File: config.mk
export PLATFORM = asap7
export DESIGN_NAME = knockout_bracket
export DESIGN_NICKNAME = d
export VERILOG_FILES = /design/src/rtl/knockout_pkg.sv /design/src/rtl/knockout_match_sel.sv /design/src/rtl/knockout_bracket.sv
export SDC_FILE = /design/constraint.sdc
export NUM_CORES = 1
export LEC_CHECK = 0
export BUFFER_PORTS_ARGS = -buffer_cell BUFx2_ASAP7_75t_R
export CAP_MARGIN = 20
export CORE_MARGIN = 1.2
export CORE_UTILIZATION = 40
export CORNER = BC
export DETAILED_ROUTE_END_ITERATION = 7
export SYNTH_ARGS = -nofsm -noshare
export SYNTH_HDL_FRONTEND = slang
export SYNTH_SLANG_ARGS = --single-unit
File: constraint.sdc
# times in ps, capacitances in fF
create_clock -name clk -period 180 [get_ports clk]
set_clock_uncertainty 5 [all_clocks]
set_input_delay 0 -clock clk [delete_from_list [all_inputs] [get_ports clk]]
set_output_delay 0 -clock clk [all_outputs]
set_load 10 [all_outputs]
File: src/rtl/knockout_pkg.sv
// rtl/knockout_pkg.sv - shared types and helpers for the knockout bracket engine
package knockout_pkg;

  // Tournament engine states
  typedef enum logic [1:0] {
    ST_IDLE = 2'd0,
    ST_PLAY = 2'd1,
    ST_DONE = 2'd2
  } state_t;

  // Number of matches played in a given round of a num_teams bracket
  function automatic int matches_in_round(input int round, input int num_teams);
    return num_teams >> (round + 1);
  endfunction

endpackage

File: src/rtl/knockout_match_sel.sv
// rtl/knockout_match_sel.sv - 2:1 winner select for a single match
module knockout_match_sel #(
  parameter int ID_W = 3
) (
  input  logic [ID_W-1:0] i_team_a,
  input  logic [ID_W-1:0] i_team_b,
  input  logic            i_result_sel,
  output logic [ID_W-1:0] o_winner
);

  // result_sel=1 means the odd-slot team advanced
  assign o_winner = i_result_sel ? i_team_b : i_team_a;

endmodule

File: src/rtl/knockout_bracket.sv
// rtl/knockout_bracket.sv - sequential single-elimination tournament engine
module knockout_bracket
  import knockout_pkg::*;
#(
  parameter int NUM_TEAMS = 8,
  parameter int ID_W      = $clog2(NUM_TEAMS)
) (
  input  logic                      clk,
  input  logic                      rst_n,
  input  logic                      start,
  input  logic                      abort,
  input  logic [NUM_TEAMS*ID_W-1:0] seeds,
  output logic                      match_valid,
  output logic [ID_W-1:0]           team_a,
  output logic [ID_W-1:0]           team_b,
  output logic [ID_W-1:0]           round_o,
  output logic [ID_W-1:0]           match_o,
  input  logic                      result_valid,
  input  logic                      result_sel,
  output logic                      busy,
  output logic                      champion_valid,
  output logic [ID_W-1:0]           champion
);

  localparam int ROUNDS = $clog2(NUM_TEAMS);

  state_t          r_state;
  logic [ID_W-1:0] r_slot [NUM_TEAMS];
  logic [ID_W-1:0] r_round;
  logic [ID_W-1:0] r_match;
  logic [ID_W-1:0] r_champion;
  logic            r_match_valid;
  logic            r_busy;
  logic            r_champ_valid;

  logic [ID_W-1:0] w_idx_a;
  logic [ID_W-1:0] w_idx_b;
  logic [ID_W-1:0] w_team_a;
  logic [ID_W-1:0] w_team_b;
  logic [ID_W-1:0] w_winner;
  logic            w_accept;
  logic            w_start_ok;
  logic            w_last_match;
  logic            w_last_round;

  // Current pairing lives in the even/odd slot pair indexed by the match counter
  assign w_idx_a  = ID_W'(2 * r_match);
  assign w_idx_b  = ID_W'(2 * r_match + 1);
  assign w_team_a = r_slot[w_idx_a];
  assign w_team_b = r_slot[w_idx_b];

  assign w_accept     = r_match_valid & result_valid;
  assign w_start_ok   = start & ~abort & (r_state != ST_PLAY);
  assign w_last_match = (r_match == ID_W'(matches_in_round(int'(r_round), NUM_TEAMS) - 1));
  assign w_last_round = (r_round == ID_W'(ROUNDS - 1));

  knockout_match_sel #(
    .ID_W (ID_W)
  ) u_match_sel (
    .i_team_a     (w_team_a),
    .i_team_b     (w_team_b),
    .i_result_sel (result_sel),
    .o_winner     (w_winner)
  );

  // Slot array: seed load on start, in-place compaction of winners on each accept
  always_ff @(posedge clk or negedge rst_n) begin
    if (!rst_n) begin
      for (int i = 0; i < NUM_TEAMS; i++) r_slot[i] <= '0;
    end else if (abort) begin
      for (int i = 0; i < NUM_TEAMS; i++) r_slot[i] <= '0;
    end else if (w_start_ok) begin
      for (int i = 0; i < NUM_TEAMS; i++) r_slot[i] <= seeds[i*ID_W +: ID_W];
    end else if (w_accept) begin
      // match <= 2*match, so this write never clobbers a pairing still to be played
      r_slot[r_match] <= w_winner;
    end
  end

  // Tournament FSM with registered status outputs and round/match counters
  always_ff @(posedge clk or negedge rst_n) begin
    if (!rst_n) begin
      r_state       <= ST_IDLE;
      r_round       <= '0;
      r_match       <= '0;
      r_champion    <= '0;
      r_match_valid <= 1'b0;
      r_busy        <= 1'b0;
      r_champ_valid <= 1'b0;
    end else if (abort) begin
      r_state       <= ST_IDLE;
      r_round       <= '0;
      r_match       <= '0;
      r_champion    <= '0;
      r_match_valid <= 1'b0;
      r_busy        <= 1'b0;
      r_champ_valid <= 1'b0;
    end else begin
      case (r_state)
        ST_IDLE, ST_DONE: begin
          if (start) begin
            r_state       <= ST_PLAY;
            r_round       <= '0;
            r_match       <= '0;
            r_champion    <= '0;
            r_match_valid <= 1'b1;
            r_busy        <= 1'b1;
            r_champ_valid <= 1'b0;
          end
        end
        ST_PLAY: begin
          if (w_accept) begin
            if (!w_last_match) begin
              r_match <= r_match + 1'b1;
            end else if (!w_last_round) begin
              r_round <= r_round + 1'b1;
              r_match <= '0;
            end else begin
              r_champion    <= w_winner;
              r_champ_valid <= 1'b1;
              r_match_valid <= 1'b0;
              r_busy        <= 1'b0;
              r_state       <= ST_DONE;
            end
          end
        end
        default: begin
          r_state       <= ST_IDLE;
          r_match_valid <= 1'b0;
          r_busy        <= 1'b0;
        end
      endcase
    end
  end

  // Pairing is only meaningful while a match is presented; keep it quiet otherwise
  assign team_a         = r_match_valid ? w_team_a : '0;
  assign team_b         = r_match_valid ? w_team_b : '0;
  assign match_valid    = r_match_valid;
  assign round_o        = r_round;
  assign match_o        = r_match;
  assign busy           = r_busy;
  assign champion_valid = r_champ_valid;
  assign champion       = r_champion;

endmodule
Yosys cells after proc, flatten, opt, wreduce, memory -nomap -nowiden --
Cells that the tools add are included.
Operators by class: add/sub/neg operators 5, multiply operators 0, div/mod/pow operators 0, magnitude comparators 4, eq/ne operators 11, shifts and indexed selects 1, multiplexer cells 49, bitwise logic cells 7, reduce and logical (&&, ||, !) cells 9
Operators by type and width (count):
- $mux 24 | 3
- $mux 3 | 21
- $bwmux 24 | 1
- $bmux 3 s3 | 2
- $pmux 3 s2 | 3
- $ne 3x3->1 const B | 5
- $ge 4x4->1 const B | 3
- $not 3->4 | 3
- $mux 1 | 10
- $mux 2 | 5
- $reduce_and 5->1 | 2
- $add 3x1->3 const B | 3
- $demux 3 s3 | 1
- $reduce_and 4->1 | 2
- $reduce_bool 3->1 | 2
- $add 3x1->4 const B | 1
- $lt 4x1->1 const B | 1
- $ne 4x4->1 const B | 1
- $pmux 1 s2 | 2
- $pmux 2 s2 | 1
- $shr 4x4->3 const A | 1
- $and 1x1->1 | 3
- $eq 3x2->1 const B | 1
- $eq 3x3->1 | 1
- other kinds (8) | 8
Storage, ports and cells: register bits after elaboration 37, latch bits 0, bits in writable memories 0, memory bits (read-only) 0, input bits 30, output and inout port bits 18, logic and storage cells 100, memories kept 0

Depth between registers and ports, before layout --
Gate-level depths: netlist of the first run.
word-level depth 11, mapped depth 8, mapped depth without buffers 6

By module --
A second synthesis of the first run with hierarchy kept.
Unflattened totals: cell total of the unflattened synthesis 282, area, all modules 38.010 sq um
Modules (own cells, without submodules):
- knockout_bracket | times used 1, cells each 275, area an instance 37.398 sq um, seq. area each 13.647 sq um
- knockout_match_sel | times used 1, cells each 7, area an instance 0.612 sq um, seq. area each 0.000 sq um

Least setup slack after synthesis of the first run --
No wires, ideal clock.
kind register to register, start register r_round[1] (netlist: round_o[1]), end register r_match[0] (netlist: match_o[0]), library setup time 14.7 ps, arrival 202.4 ps, data required time 160.3 ps, setup slack -42.1 ps, cell stages (with the launch flop) 7, buffers on the path 0, clock period less this slack 222.1 ps, cells stage by stage DFFASRHQNx1 -> INVx1 -> AND4x1 -> OA211x2 -> OR4x1 -> NAND2x1 -> OA21x2
Between the ends: word-level cells in the longest chain between the ends 8, elaborated cells between the ends (all ways) 11, those cells by class 2 x add/sub; 3 x eq/ne; 1 x shift; 4 x mux; 1 x reduce/logical
RTL lines:
- from (decl) | line knockout_bracket.sv:29 | logic [ID_W-1:0] r_round;
- from (signal assigned) | line knockout_bracket.sv:116 | r_round <= r_round + 1'b1;
- $add 3x1->4 | line knockout_pkg.sv:13 | return num_teams >> (round + 1);
- $shr 4x4->3 | line knockout_pkg.sv:13
- $sub 3x2->3 | line knockout_bracket.sv:54 | assign w_last_match = (r_match == ID_W'(matches_in_round(int'(r_round), NUM_TEAMS) - 1));
- $eq 3x3->1 | line knockout_bracket.sv:54
- $mux 3 | line knockout_bracket.sv:113 | if (!w_last_match) begin
- $mux 3 | line knockout_bracket.sv:112 | if (w_accept) begin
- $pmux 3 s2 | line knockout_bracket.sv:99 | case (r_state)
- $mux 3 | line knockout_bracket.sv:90 | end else if (abort) begin
- to (signal assigned) | line knockout_bracket.sv:114 | r_match <= r_match + 1'b1;
- to (decl) | line knockout_bracket.sv:30 | logic [ID_W-1:0] r_match;
Several ways; a longest one is shown, not always the timed one. The select of a mux whose other input is x is not followed. A chain may end at the register's enable or synchronous reset.

Worst setup path after layout of the first run --
start register r_match[1] (netlist: match_o[1]), end register r_round[1] (netlist: round_o[1])
Between the ends: word-level cells in the longest chain between the ends 3
RTL lines (line):
- $eq 3x3->1 | knockout_bracket.sv:54
- $ne 3x3->1 (no source line)
- $reduce_and 5->1 (no source line)
Every way passes these cells.

==> run summary, run 1 <==
Status: finished with violations
Violated checks: setup timing
Synth cell count leaders: 38 x NAND2x1, 36 x DFFASRHQNx1, 24 x INVx1, 24 x OA211x2, 19 x OA21x2
Total core area: 90.8 um2
Worst setup path class: flop to flop
# IOs: 48
Setup TNS: -1008 ps
DR iter-0 viols: 66
Most used flip-flop cell after synthesis: DFFASRHQNx1
Routability cong.: 0.592
Xor/xnor share of the synthesized area: 0.890%
Avg WL per Cell: 1.80 um
GRT Resource Usage Total: 7.86%
Fin area: 53.7 um2
Vias in the first global route: 3128
Synth top area cells: DFFASRHQNx1 36%, NAND2x1 8.8%, OA211x2 7.4%
Total number of vias: 3411
Hold WC Path Type: input port to flop
CTS clk-pin slew, worst paths: 25 ps
Ys async rst share: 100%
Final critical-path required period: 217 ps
Die H: 12.1 um
Synthesized area: 37.7 um2
Die ar.: 146 um2
DPL Wire Length: 704 um
Ant. Diodes: 0
Worst setup EP type: flop
Yosys top cell area share: 36.2%
Routed Antenna Nets: 0
Count leader, synth: NAND2x1
Area after DPL: 47.0 um2
CTS tree: done
CTS Root Cell: BUFx2
H-tree Lvls: 2
Slew Limit Headroom: 62.2%
CTS max path bufs: 2
Worst vdd ir: 4290 uV
Unrepaired setup endpoints after global routing: yes
MaxCap Viol Count: 0
Power Density: 19700 mW/mm2
Total Power: 1.06 mW
Pleak: 30.7 nW
Worst Tran Pin Value: 121 ps
Mapped Avg Cell Area: 0.136 um2
Clock sink total: 36
Sequential cell area: 13.6 um2
Synth unique cells: 31
Nets: 479
Crit path DAT: 238 ps
Fin. Hold Viols: 0
Slew Viols, Final: 0
Tcrit/Tclk final: 120%
Largest net degree at the start of global routing: 37
Crit path max fanout: 4
Simple-gate area share of the yosys netlist: 22.6%
Max Freq: 4.61 GHz
Cell taking the most area after synthesis: DFFASRHQNx1
Gr ovfl total: 0
Site Rows: 35
Seq/Total Area, Yosys: 36.2%
Crit start category: flop
Worst skew pair latency: 39 ps
Yosys synthesis warning count: 1
Chip Width: 12.1 um
Hold WS: 0.521 ps
WP data required: 201 ps
Fillcell total: 513
First-pass GRT wire length: 1500 um
Cells after Synth: 276
Compound-Gate Fraction of Synth Area: 31.8%
Starting Density: 41.5%
Area share of fa/ha/maj cells after synthesis: 0%
Share of cells above drive strength 1: 53.5%
Finish-stage setup viols: 41
Combinational family with the most area after synthesis: compound AO/OA/AOI/OAI gates
Via density: 6.57
TritonRoute pass-1 iters: 3
Total CTS buffers: 5
Flops & latches, synth: 36
Area of the multi-input gates: 21.3 um2
Routed WL: 934 um
Post-Place Worst Slack: -21.2 ps
Layout area overhead: 42.7%
Port Buffer Count: 47
DRC viols: 0
PnR worst setup slack: -36.9 ps
sequential cells by signal, indices dropped and copies added (netlist names):
| signal | cells |
|---|---|
| r_slot | 24 |
| r_state | 2 |
| champion_valid | 1 |
| round_o | 3 |
| match_o | 3 |
| champion | 3 |
worst max-delay path, stage by stage (launching register included):
cell and delay, ps:
DFFASRHQNx1 54, BUFx3 19, BUFx6f 13, XOR2x1 14
AND3x1 18, OA211x2 20, BUFx3 13, OAI21x1 13
OR4x1 29, OAI21x1 6
cell families (layout without fill, tap and decap cells):
family | count (synthesis) | after routing
xor+xnor | 2 | 2
simple gates | 92 | 92
flops | 36 | 36
other cells | 1 | 36
buf+inv | 48 | 186
compound gates | 97 | 97
worst paths after layout:
check	cells past startpoint	to	start	slack (ps)
worst max-delay path	9	round_o[1]$_DFFE_PN0P_	match_o[1]$_DFFE_PN0P_	-37
worst min-delay path	5	r_state[0]$_DFFE_PN0P_	result_valid	0.5
worst max register to register	9	round_o[1]$_DFFE_PN0P_	match_o[1]$_DFFE_PN0P_	-37
worst min register to register	1	r_slot[0]$_DFFE_PN0P_	r_slot[0]$_DFFE_PN0P_	39
max in group asynchronous	4	r_slot[22]$_DFFE_PN0P_	rst_n	136
min in group asynchronous	4	round_o[0]$_DFFE_PN0P_	rst_n	8
placed cells by master, fill, tap and decap left out, types with 2 or more instances in the layout:
cell type,n
INVx3,2
INVx1,22
AO21x1,5
AND4x1,6
AO221x1,12
DFFASRHQNx1,36
AND3x2,12
OR3x1,12
BUFx12f,2
AND3x1,9
NAND2x2,6
OA211x2,24
AND2x4,3
OR4x1,3
BUFx3,34
BUFx8,2
AOI21x1,5
AO21x2,4
OA21x2,19
NAND2x1,33
BUFx2,104
INVx2,3
TIEHIx1,36
AOI211x1,12
OR2x2,5
BUFx6f,16
OAI21x1,14
timing repair:
action                     in CTS  in global routing
setup buffers                   6                  2
gates cloned                    1                  0
hold buffers                   58                  0
gates resized for setup        28                  5
hold endpoints to repair       64                  0
pin swaps                      19                 11
setup endpoints to repair      40                 41
per-stage QoR:
step,instances,util [%]
floorplan,311,-
global placement,446,51.8
detailed placement,446,51.8
CTS,518,58.8
global route,519,59.2
finish,519,59.2
area by class of cell:
type / instances / area share (%)
Clock buffer: 7 / 1.33
Multi-Input combinational cell: 191 / 39.7
Tie cell: 36 / 2.93
Sequential cell: 36 / 25.4
Inverter: 28 / 2.55
Tap cell: 70 / 3.80
Timing Repair Buffer: 151 / 24.3
metal layers:
| layer | track usage, % | wire [um] | up-vias |
|---|---|---|---|
| M4 | 2.07 | 70 | 40 |
| M3 | 15.3 | 448 | 176 |
| M7 | 0 | 0 | - |
| M5 | 2.52 | 39 | 0 |
| M1 | - | - | 1300 |
| M2 | 18.4 | 375 | 1895 |
| M6 | 0 | 0 | 0 |
where the power goes:
group | internal [mW] | switching, mW
clock | 0.0874 | 0.102
sequential | 0.238 | 0.0259
combinational | 0.285 | 0.319
Power figures use the tool's default switching activity.
==> run 2: changes to the inputs <==
--- a/constraint.sdc
+++ b/constraint.sdc
@@ -4,3 +4,3 @@
 set_input_delay 0 -clock clk [delete_from_list [all_inputs] [get_ports clk]]
 set_output_delay 0 -clock clk [all_outputs]
-set_load 10 [all_outputs]
+set_load 0.5 [all_outputs]
==> run 2 against run 1 <==
The run still ends with setup timing unresolved. Worst setup slack improved by 2.0 ps. Final area decreased by 1.9%. Sequential power hardly changed. Wire length increased by 2.2%. Fmax up 0.91%. Sequential cell count did not move. Clock power fell by 3%. Total power decreased by 8.5%. Largest cell class unchanged.
==> run summary, run 2 (synthesized netlist as in run 1, its figures left out) <==
Routed Antenna Nets: 0 (unchanged)
Site Rows: 35 (unchanged)
DR iter-0 viols: 100 (+52%)
Via density: 6.59 (+0.26%)
Power Density: 18400 mW/mm2 (-6.7%)
Flop pwr share: 27.3% (+2.3 points)
Largest net degree at the start of global routing: 37 (unchanged)
Combinational share of power: 53.7% (-3.4 points)
Worst setup path class: flop to flop
Total CTS buffers: 5 (unchanged)
Placed cell count: 446 (unchanged)
Final core occ: 58.0% (-1.1 points)
Avg WL per Cell: 1.84 um (+2.2%)
Share of cells above drive strength 1: 53.2% (-0.22 points)
Worst Tran Pin Value: 121 ps (-0.116 ps)
PnR worst setup slack: -34.9 ps (+1.95 ps)
Worst setup EP type: flop
Violated checks: setup timing
Sw Ratio: 39.4% (-2.8 points)
GRT Resource Usage Total: 8.00% (+0.14 points)
Clock sink total: 36 (unchanged)
Crit path max fanout: 4 (unchanged)
Crit path DAT: 234 ps (-4 ps)
MaxCap Viol Count: 0 (unchanged)
Area of the multi-input gates: 21.4 um2 (+0.27%)
CTS tree: done
Die ar.: 146 um2 (unchanged)
Status: finished with violations
Starting Density: 41.5% (unchanged)
Final critical-path required period: 215 ps (-1.95 ps)
Setup TNS: -1145 ps (-137 ps)
Non-filler cells, final: 519 (unchanged)
Pleak: 28.9 nW (-5.8%)
Crit start category: flop
Nets: 479 (unchanged)
First-pass GRT wire length: 1540 um (+2.4%)
Clock Power Share: 19.0% (+1.1 points)
Flop-to-flop setup slack: -35 ps (+2 ps)
Fillcell total: 521 (+1.6%)
Finish-stage setup viols: 42 (+2.4%)
Commonest cells after routing, fill and taps aside: 108 x BUFx2, 43 x BUFx3, 36 x DFFASRHQNx1, 36 x TIEHIx1, 33 x NAND2x1
Layout area overhead: 40.0%
CTS clk-pin slew, worst paths: 25 ps (about the same)
Port Buffer Count: 47 (unchanged)
CTS max path bufs: 2 (unchanged)
Chip Width: 12.1 um (unchanged)
Total number of vias: 3420 (+0.26%)
Worst skew pair latency: 39 ps (about the same)
Slew Limit Headroom: 62.2% (about the same)
Post-Place Worst Slack: -24.4 ps (-3.23 ps)
Routability cong.: 0.605 (+2.1%)
Slew Viols, Final: 0 (unchanged)
Sw Pwr: 382 uW (-15%)
Worst vdd ir: 4150 uV (-3.4%)
Total Power: 967 uW (-8.5%)
Internal power: 586 uW (-4.0%)
Most flop-heavy register: r_slot
Max reg flops: 24 (unchanged)
Fin. Hold Viols: 0 (unchanged)
CTS Root Cell: BUFx2
TritonRoute pass-1 iters: 4 (+1)
Max Freq: 4.65 GHz (+0.91%)
Gr ovfl total: 0 (unchanged)
Total core area: 90.8 um2 (unchanged)
Commonest non-fill, non-tap cell in the layout: BUFx2
H-tree Lvls: 2 (unchanged)
Vias in the first global route: 3134 (+0.19%)
Hold WC Path Type: input port to flop
DPL Wire Length: 713 um (+1.3%)
Sequential cell area: 13.6 um2 (unchanged)
Unrepaired setup endpoints after global routing: yes
Ant. Diodes: 0 (unchanged)
Die H: 12.1 um (unchanged)
# IOs: 48 (unchanged)
Routed WL: 955 um (+2.2%)
Tcrit/Tclk final: 119% (-1.1 points)
DRC viols: 0 (unchanged)
WP data required: 199 ps (-2 ps)
## run 2: cell types whose count changed in the layout (fill, tap and decap cells not counted), moves of 2 or more
cell,delta
BUFx3,+9
BUFx2,+4
BUFx12f,-2
BUFx8,-2
BUFx6f,-11
## run 2: worst paths after layout
path | startpoint | endpoint | cells past startpoint
worst min-delay path | result_valid | r_state[0]$_DFFE_PN0P_ | 5
worst min register to register | r_slot[8]$_DFFE_PN0P_ | r_slot[8]$_DFFE_PN0P_ | 1
worst max register to register | match_o[1]$_DFFE_PN0P_ | match_o[2]$_DFFE_PN0P_ | 7
worst max-delay path | match_o[1]$_DFFE_PN0P_ | match_o[2]$_DFFE_PN0P_ | 7
min in group asynchronous | rst_n | r_slot[0]$_DFFE_PN0P_ | 4
max in group asynchronous | rst_n | r_slot[23]$_DFFE_PN0P_ | 4
## run 2: per-stage QoR
step                cell area, um2  hold WS (ps)
floorplan                     39.8         -21.9
global placement              46.7          11.9
detailed placement            46.7          12.1
CTS                           52.5          1.11
global route                  52.7         0.465
finish                        52.7          1.99
## run 2: layer usage
metal	wire [um]	part of all wire, %	global-route usage, %	up-vias
M7	0	0	0	-
M6	0	0	0	0
M5	39	4.1	2.52	0
M4	79	8.3	1.96	38
M3	456	48	15.9	220
M2	380	40	18.6	1863
M1	-	-	-	1299
## run 2: timing repair
action | in CTS | in global routing
setup buffers | 5 | 1
endpoints found under the setup margin | 41 | 42
cloned | 2 | 0
hold buffers | 58 | 0
gates resized for setup | 12 | 3
pin swaps | 17 | 7
hold endpoints to repair | 63 | 0
## run 2: cell type report
class,instances,area share (%)
repair buffers,151,22.8
clock buffers,7,1.27
multi-input cells,191,40.6
well taps,70,3.87
tie cells,36,2.99
inverters,28,2.52
flip-flops and latches,36,25.9
## run 2: power by group through the flow
stage / Combinational (mW) / Sequential, mW / Clock, mW
after floorplan: 0.337 / 0.269 / 0
after global placement: 0.459 / 0.270 / 0
after detailed placement: 0.462 / 0.270 / 0
after CTS: 0.511 / 0.265 / 0.187
after global routing: 0.538 / 0.266 / 0.195
final: 0.519 / 0.265 / 0.184
## run 2: worst max-delay path: stages, from the launching register on
cell and delay, ps:
DFFASRHQNx1 57, BUFx3 23, XOR2x1 17, AND3x1 14, OA211x2 23, OR4x1 32
BUFx3 18, OAI22x1 10
==> run 3: changes to the inputs <==
Settings changed: CORE_UTILIZATION 40 to 45, GPL_TIMING_DRIVEN set to 1, PLACE_DENSITY set to 0.7.
==> run 3 against run 2 <==
The run still ends with setup timing unresolved. Fmax up 2.8%. Via count is 0.50% lower. Combinational power about the same. Register-to-register slack better by 6 ps. Die area shrank 9.0%. Critical path type unchanged. Largest power group unchanged.
==> run summary, run 3 (synthesized netlist as in run 1, its figures left out) <==
DR iter-0 viols: 111 (+11%)
Layout area overhead: 41.2%
RR Endpoint: match_o[2]$_DFFE_PN0P_
DR WL M4: 78 um (-1.3%)
Worst path max stage delay: 49 ps (-8 ps)
WP data required: 201 ps (+2 ps)
Final core occ: 65.8% (+7.8 points)
Routed Antenna Nets: 0 (unchanged)
Reg2Reg Depth: 7 (unchanged)
Largest net degree at the start of global routing: 37 (unchanged)
Starting Density: 46.6% (+5.1 points)
Port Buffer Count: 47 (unchanged)
Placed cell count: 443 (-0.67%)
CTS Root Cell: BUFx2
Beginning of the critical path: match_o[1]$_DFFE_PN0P_
Finish-stage setup viols: 41 (-2.4%)
Die ar.: 133 um2 (-9.0%)
# IOs: 48 (unchanged)
Sw Pwr: 384 uW (+0.67%)
DRC viols: 0 (unchanged)
Flop-to-flop setup slack: -29 ps (+6 ps)
Status: finished with violations
Pleak: 29.5 nW (+2.2%)
Hold WC Path Type: input port to flop
Routed WL: 921 um (-3.6%)
Slew Viols, Final: 0 (unchanged)
Total core area: 80.8 um2 (-11%)
Final critical-path required period: 209 ps (-5.88 ps)
PnR worst setup slack: -29.1 ps (+5.88 ps)
H-tree Lvls: 2 (unchanged)
Wire length on M2: 325 um (-14%)
Internal power: 645 uW (+10%)
Fillcell total: 430 (-17%)
CP top delay family: flip-flops
Setup crit end: match_o[2]$_DFFE_PN0P_
CTS tree: done
GRT Resource Usage Total: 8.39% (+0.39 points)
Die H: 11.5 um (-4.6%)
Commonest non-fill, non-tap cell in the layout: BUFx2
Site Rows: 33 (-5.7%)
Worst skew pair latency: 40 ps (about the same)
Combinational share of power: 50.5% (-3.2 points)
Max reg flops: 24 (unchanged)
M4 Use GR: 1.98% (+0.019 points)
Fin. Hold Viols: 0 (unchanged)
M3 GRT Util: 17.7% (+1.8 points)
Total CTS buffers: 5 (unchanged)
MaxCap Viol Count: 0 (unchanged)
DR WL M3: 480 um (+5.3%)
M2 usage: 18.5% (-0.14 points)
Power Density: 19400 mW/mm2 (+5.5%)
Routability cong.: 0.587 (-2.9%)
TritonRoute pass-1 iters: 4 (unchanged)
Commonest cells after routing, fill and taps aside: 109 x BUFx2, 42 x BUFx3, 36 x DFFASRHQNx1, 36 x TIEHIx1, 33 x NAND2x1
Flop pwr share: 25.8% (-1.5 points)
Most flop-heavy register: r_slot
Share of cells above drive strength 1: 54.0% (+0.75 points)
Worst setup EP type: flop
Unrepaired setup endpoints after global routing: yes
Setup TNS: -744 ps (+400 ps)
Max Freq: 4.78 GHz (+2.8%)
Worst vdd ir: 5320 uV (+28%)
Sw Ratio: 37.3% (-2.1 points)
Buf/Inv on CP: 2 (unchanged)
Slowest CP cell: DFFASRHQNx1
CTS max path bufs: 2 (unchanged)
Vias in the first global route: 3186 (+1.7%)
Worst setup path class: flop to flop
Via density: 6.57 (-0.30%)
DPL Wire Length: 702 um (-1.6%)
Non-filler cells, final: 518 (-0.19%)
Avg WL per Cell: 1.78 um (-3.4%)
Violated checks: setup timing
Ant. Diodes: 0 (unchanged)
Tcrit/Tclk final: 116% (-3.3 points)
Crit path DAT: 231 ps (-4 ps)
CTS clk-pin slew, worst paths: 27 ps (about the same)
Total number of vias: 3403 (-0.50%)
R2r startpoint: match_o[1]$_DFFE_PN0P_
Crit start category: flop
Crit path max fanout: 15 (+11)
Clock sink total: 36 (unchanged)
Slew Limit Headroom: 62.2% (-0.081 points)
Crit path depth: 7 (unchanged)
Clock Power Share: 23.7% (+4.7 points)
Chip Width: 11.5 um (-4.6%)
First-pass GRT wire length: 1480 um (-3.8%)
GR peak layer: M2
Crit-path cells: BUFx6f -> XOR2x1 -> AND3x1 -> OA211x2 -> OR4x1 -> BUFx3 -> OAI22x1
Nets: 481 (+0.42%)
Gr ovfl total: 0 (unchanged)
Worst Tran Pin Value: 121 ps (+0.258 ps)
-- run 3: changes by cell type in the layout (fill, tap and decap cells not counted), sizes merged --
cell / delta
BUF: +3
-- run 3: per-stage QoR --
stage / total power [mW] / instance area (um2) / setup WS [ps] / hold slack (ps)
floorplan: 0.606 / 39.8 / -18.7 / -21.9
global placement: 0.728 / 46.8 / -21.5 / 11.8
detailed placement: 0.732 / 46.8 / -24.8 / 12.2
CTS: 1.03 / 52.9 / -29.0 / 0.242
global route: 1.06 / 53.2 / -33.0 / 1.04
finish: 1.03 / 53.2 / -29.1 / 1.57
-- run 3: final cells by class --
class / count / area, um2 / share of cell area (%)
inverters: 28 / 1.33 / 2.50
clock buffers: 8 / 1.01 / 1.89
multi-input cells: 191 / 21.4 / 40.3
well taps: 66 / 1.92 / 3.62
tie cells: 36 / 1.57 / 2.96
flip-flops and latches: 36 / 13.6 / 25.7
repair buffers: 153 / 12.3 / 23.1
-- run 3: power groups by stage --
| stage | Sequential [mW] | Combinational [mW] | Clock [mW] |
|---|---|---|---|
| 2_1_floorplan | 0.269 | 0.337 | 0 |
| 3_3_place_gp | 0.271 | 0.456 | 0 |
| 3_5_place_dp | 0.272 | 0.460 | 0 |
| 4_1_cts | 0.266 | 0.514 | 0.246 |
| 5_1_grt | 0.268 | 0.541 | 0.253 |
| 6_report | 0.266 | 0.519 | 0.244 |
-- run 3: timing repair --
item / 4_1_cts / 5_1_grt
setup buffers: 8 / 0
gates resized for setup: 8 / 4
setup endpoints to repair: 40 / 41
pin swaps: 13 / 2
hold buffers: 58 / 1
hold endpoints to repair: 64 / 1
-- run 3: worst min-delay path, cell delays in order --
cell and delay [ps]:
BUFx2 17, OAI21x1 17, OA211x2 19, AOI211x1 7
-- run 3: per-layer routing --
layer | vias to the layer above | part of all wire [%]
M5 | 0 | 4.0
M3 | 222 | 52
M1 | 1304 | -
M7 | - | 0
M4 | 43 | 8.5
M2 | 1834 | 35
M6 | 0 | 0
-- run 3: worst min-delay path by stage --
| stage | startpoint | end | slack (ps) | cells past startpoint |
|---|---|---|---|---|
| after floorplan | rst_n | champion[0]$_DFFE_PN0P_ | -22 | 0 |
| after global placement | abort | r_state[0]$_DFFE_PN0P_ | 12 | 2 |
| final | result_sel | r_slot[1]$_DFFE_PN0P_ | 2 | 4 |
| after detailed placement | abort | r_state[0]$_DFFE_PN0P_ | 12 | 2 |
| after CTS | result_valid | r_state[0]$_DFFE_PN0P_ | 0.2 | 5 |
| after global routing | start | r_state[0]$_DFFE_PN0P_ | 1 | 5 |
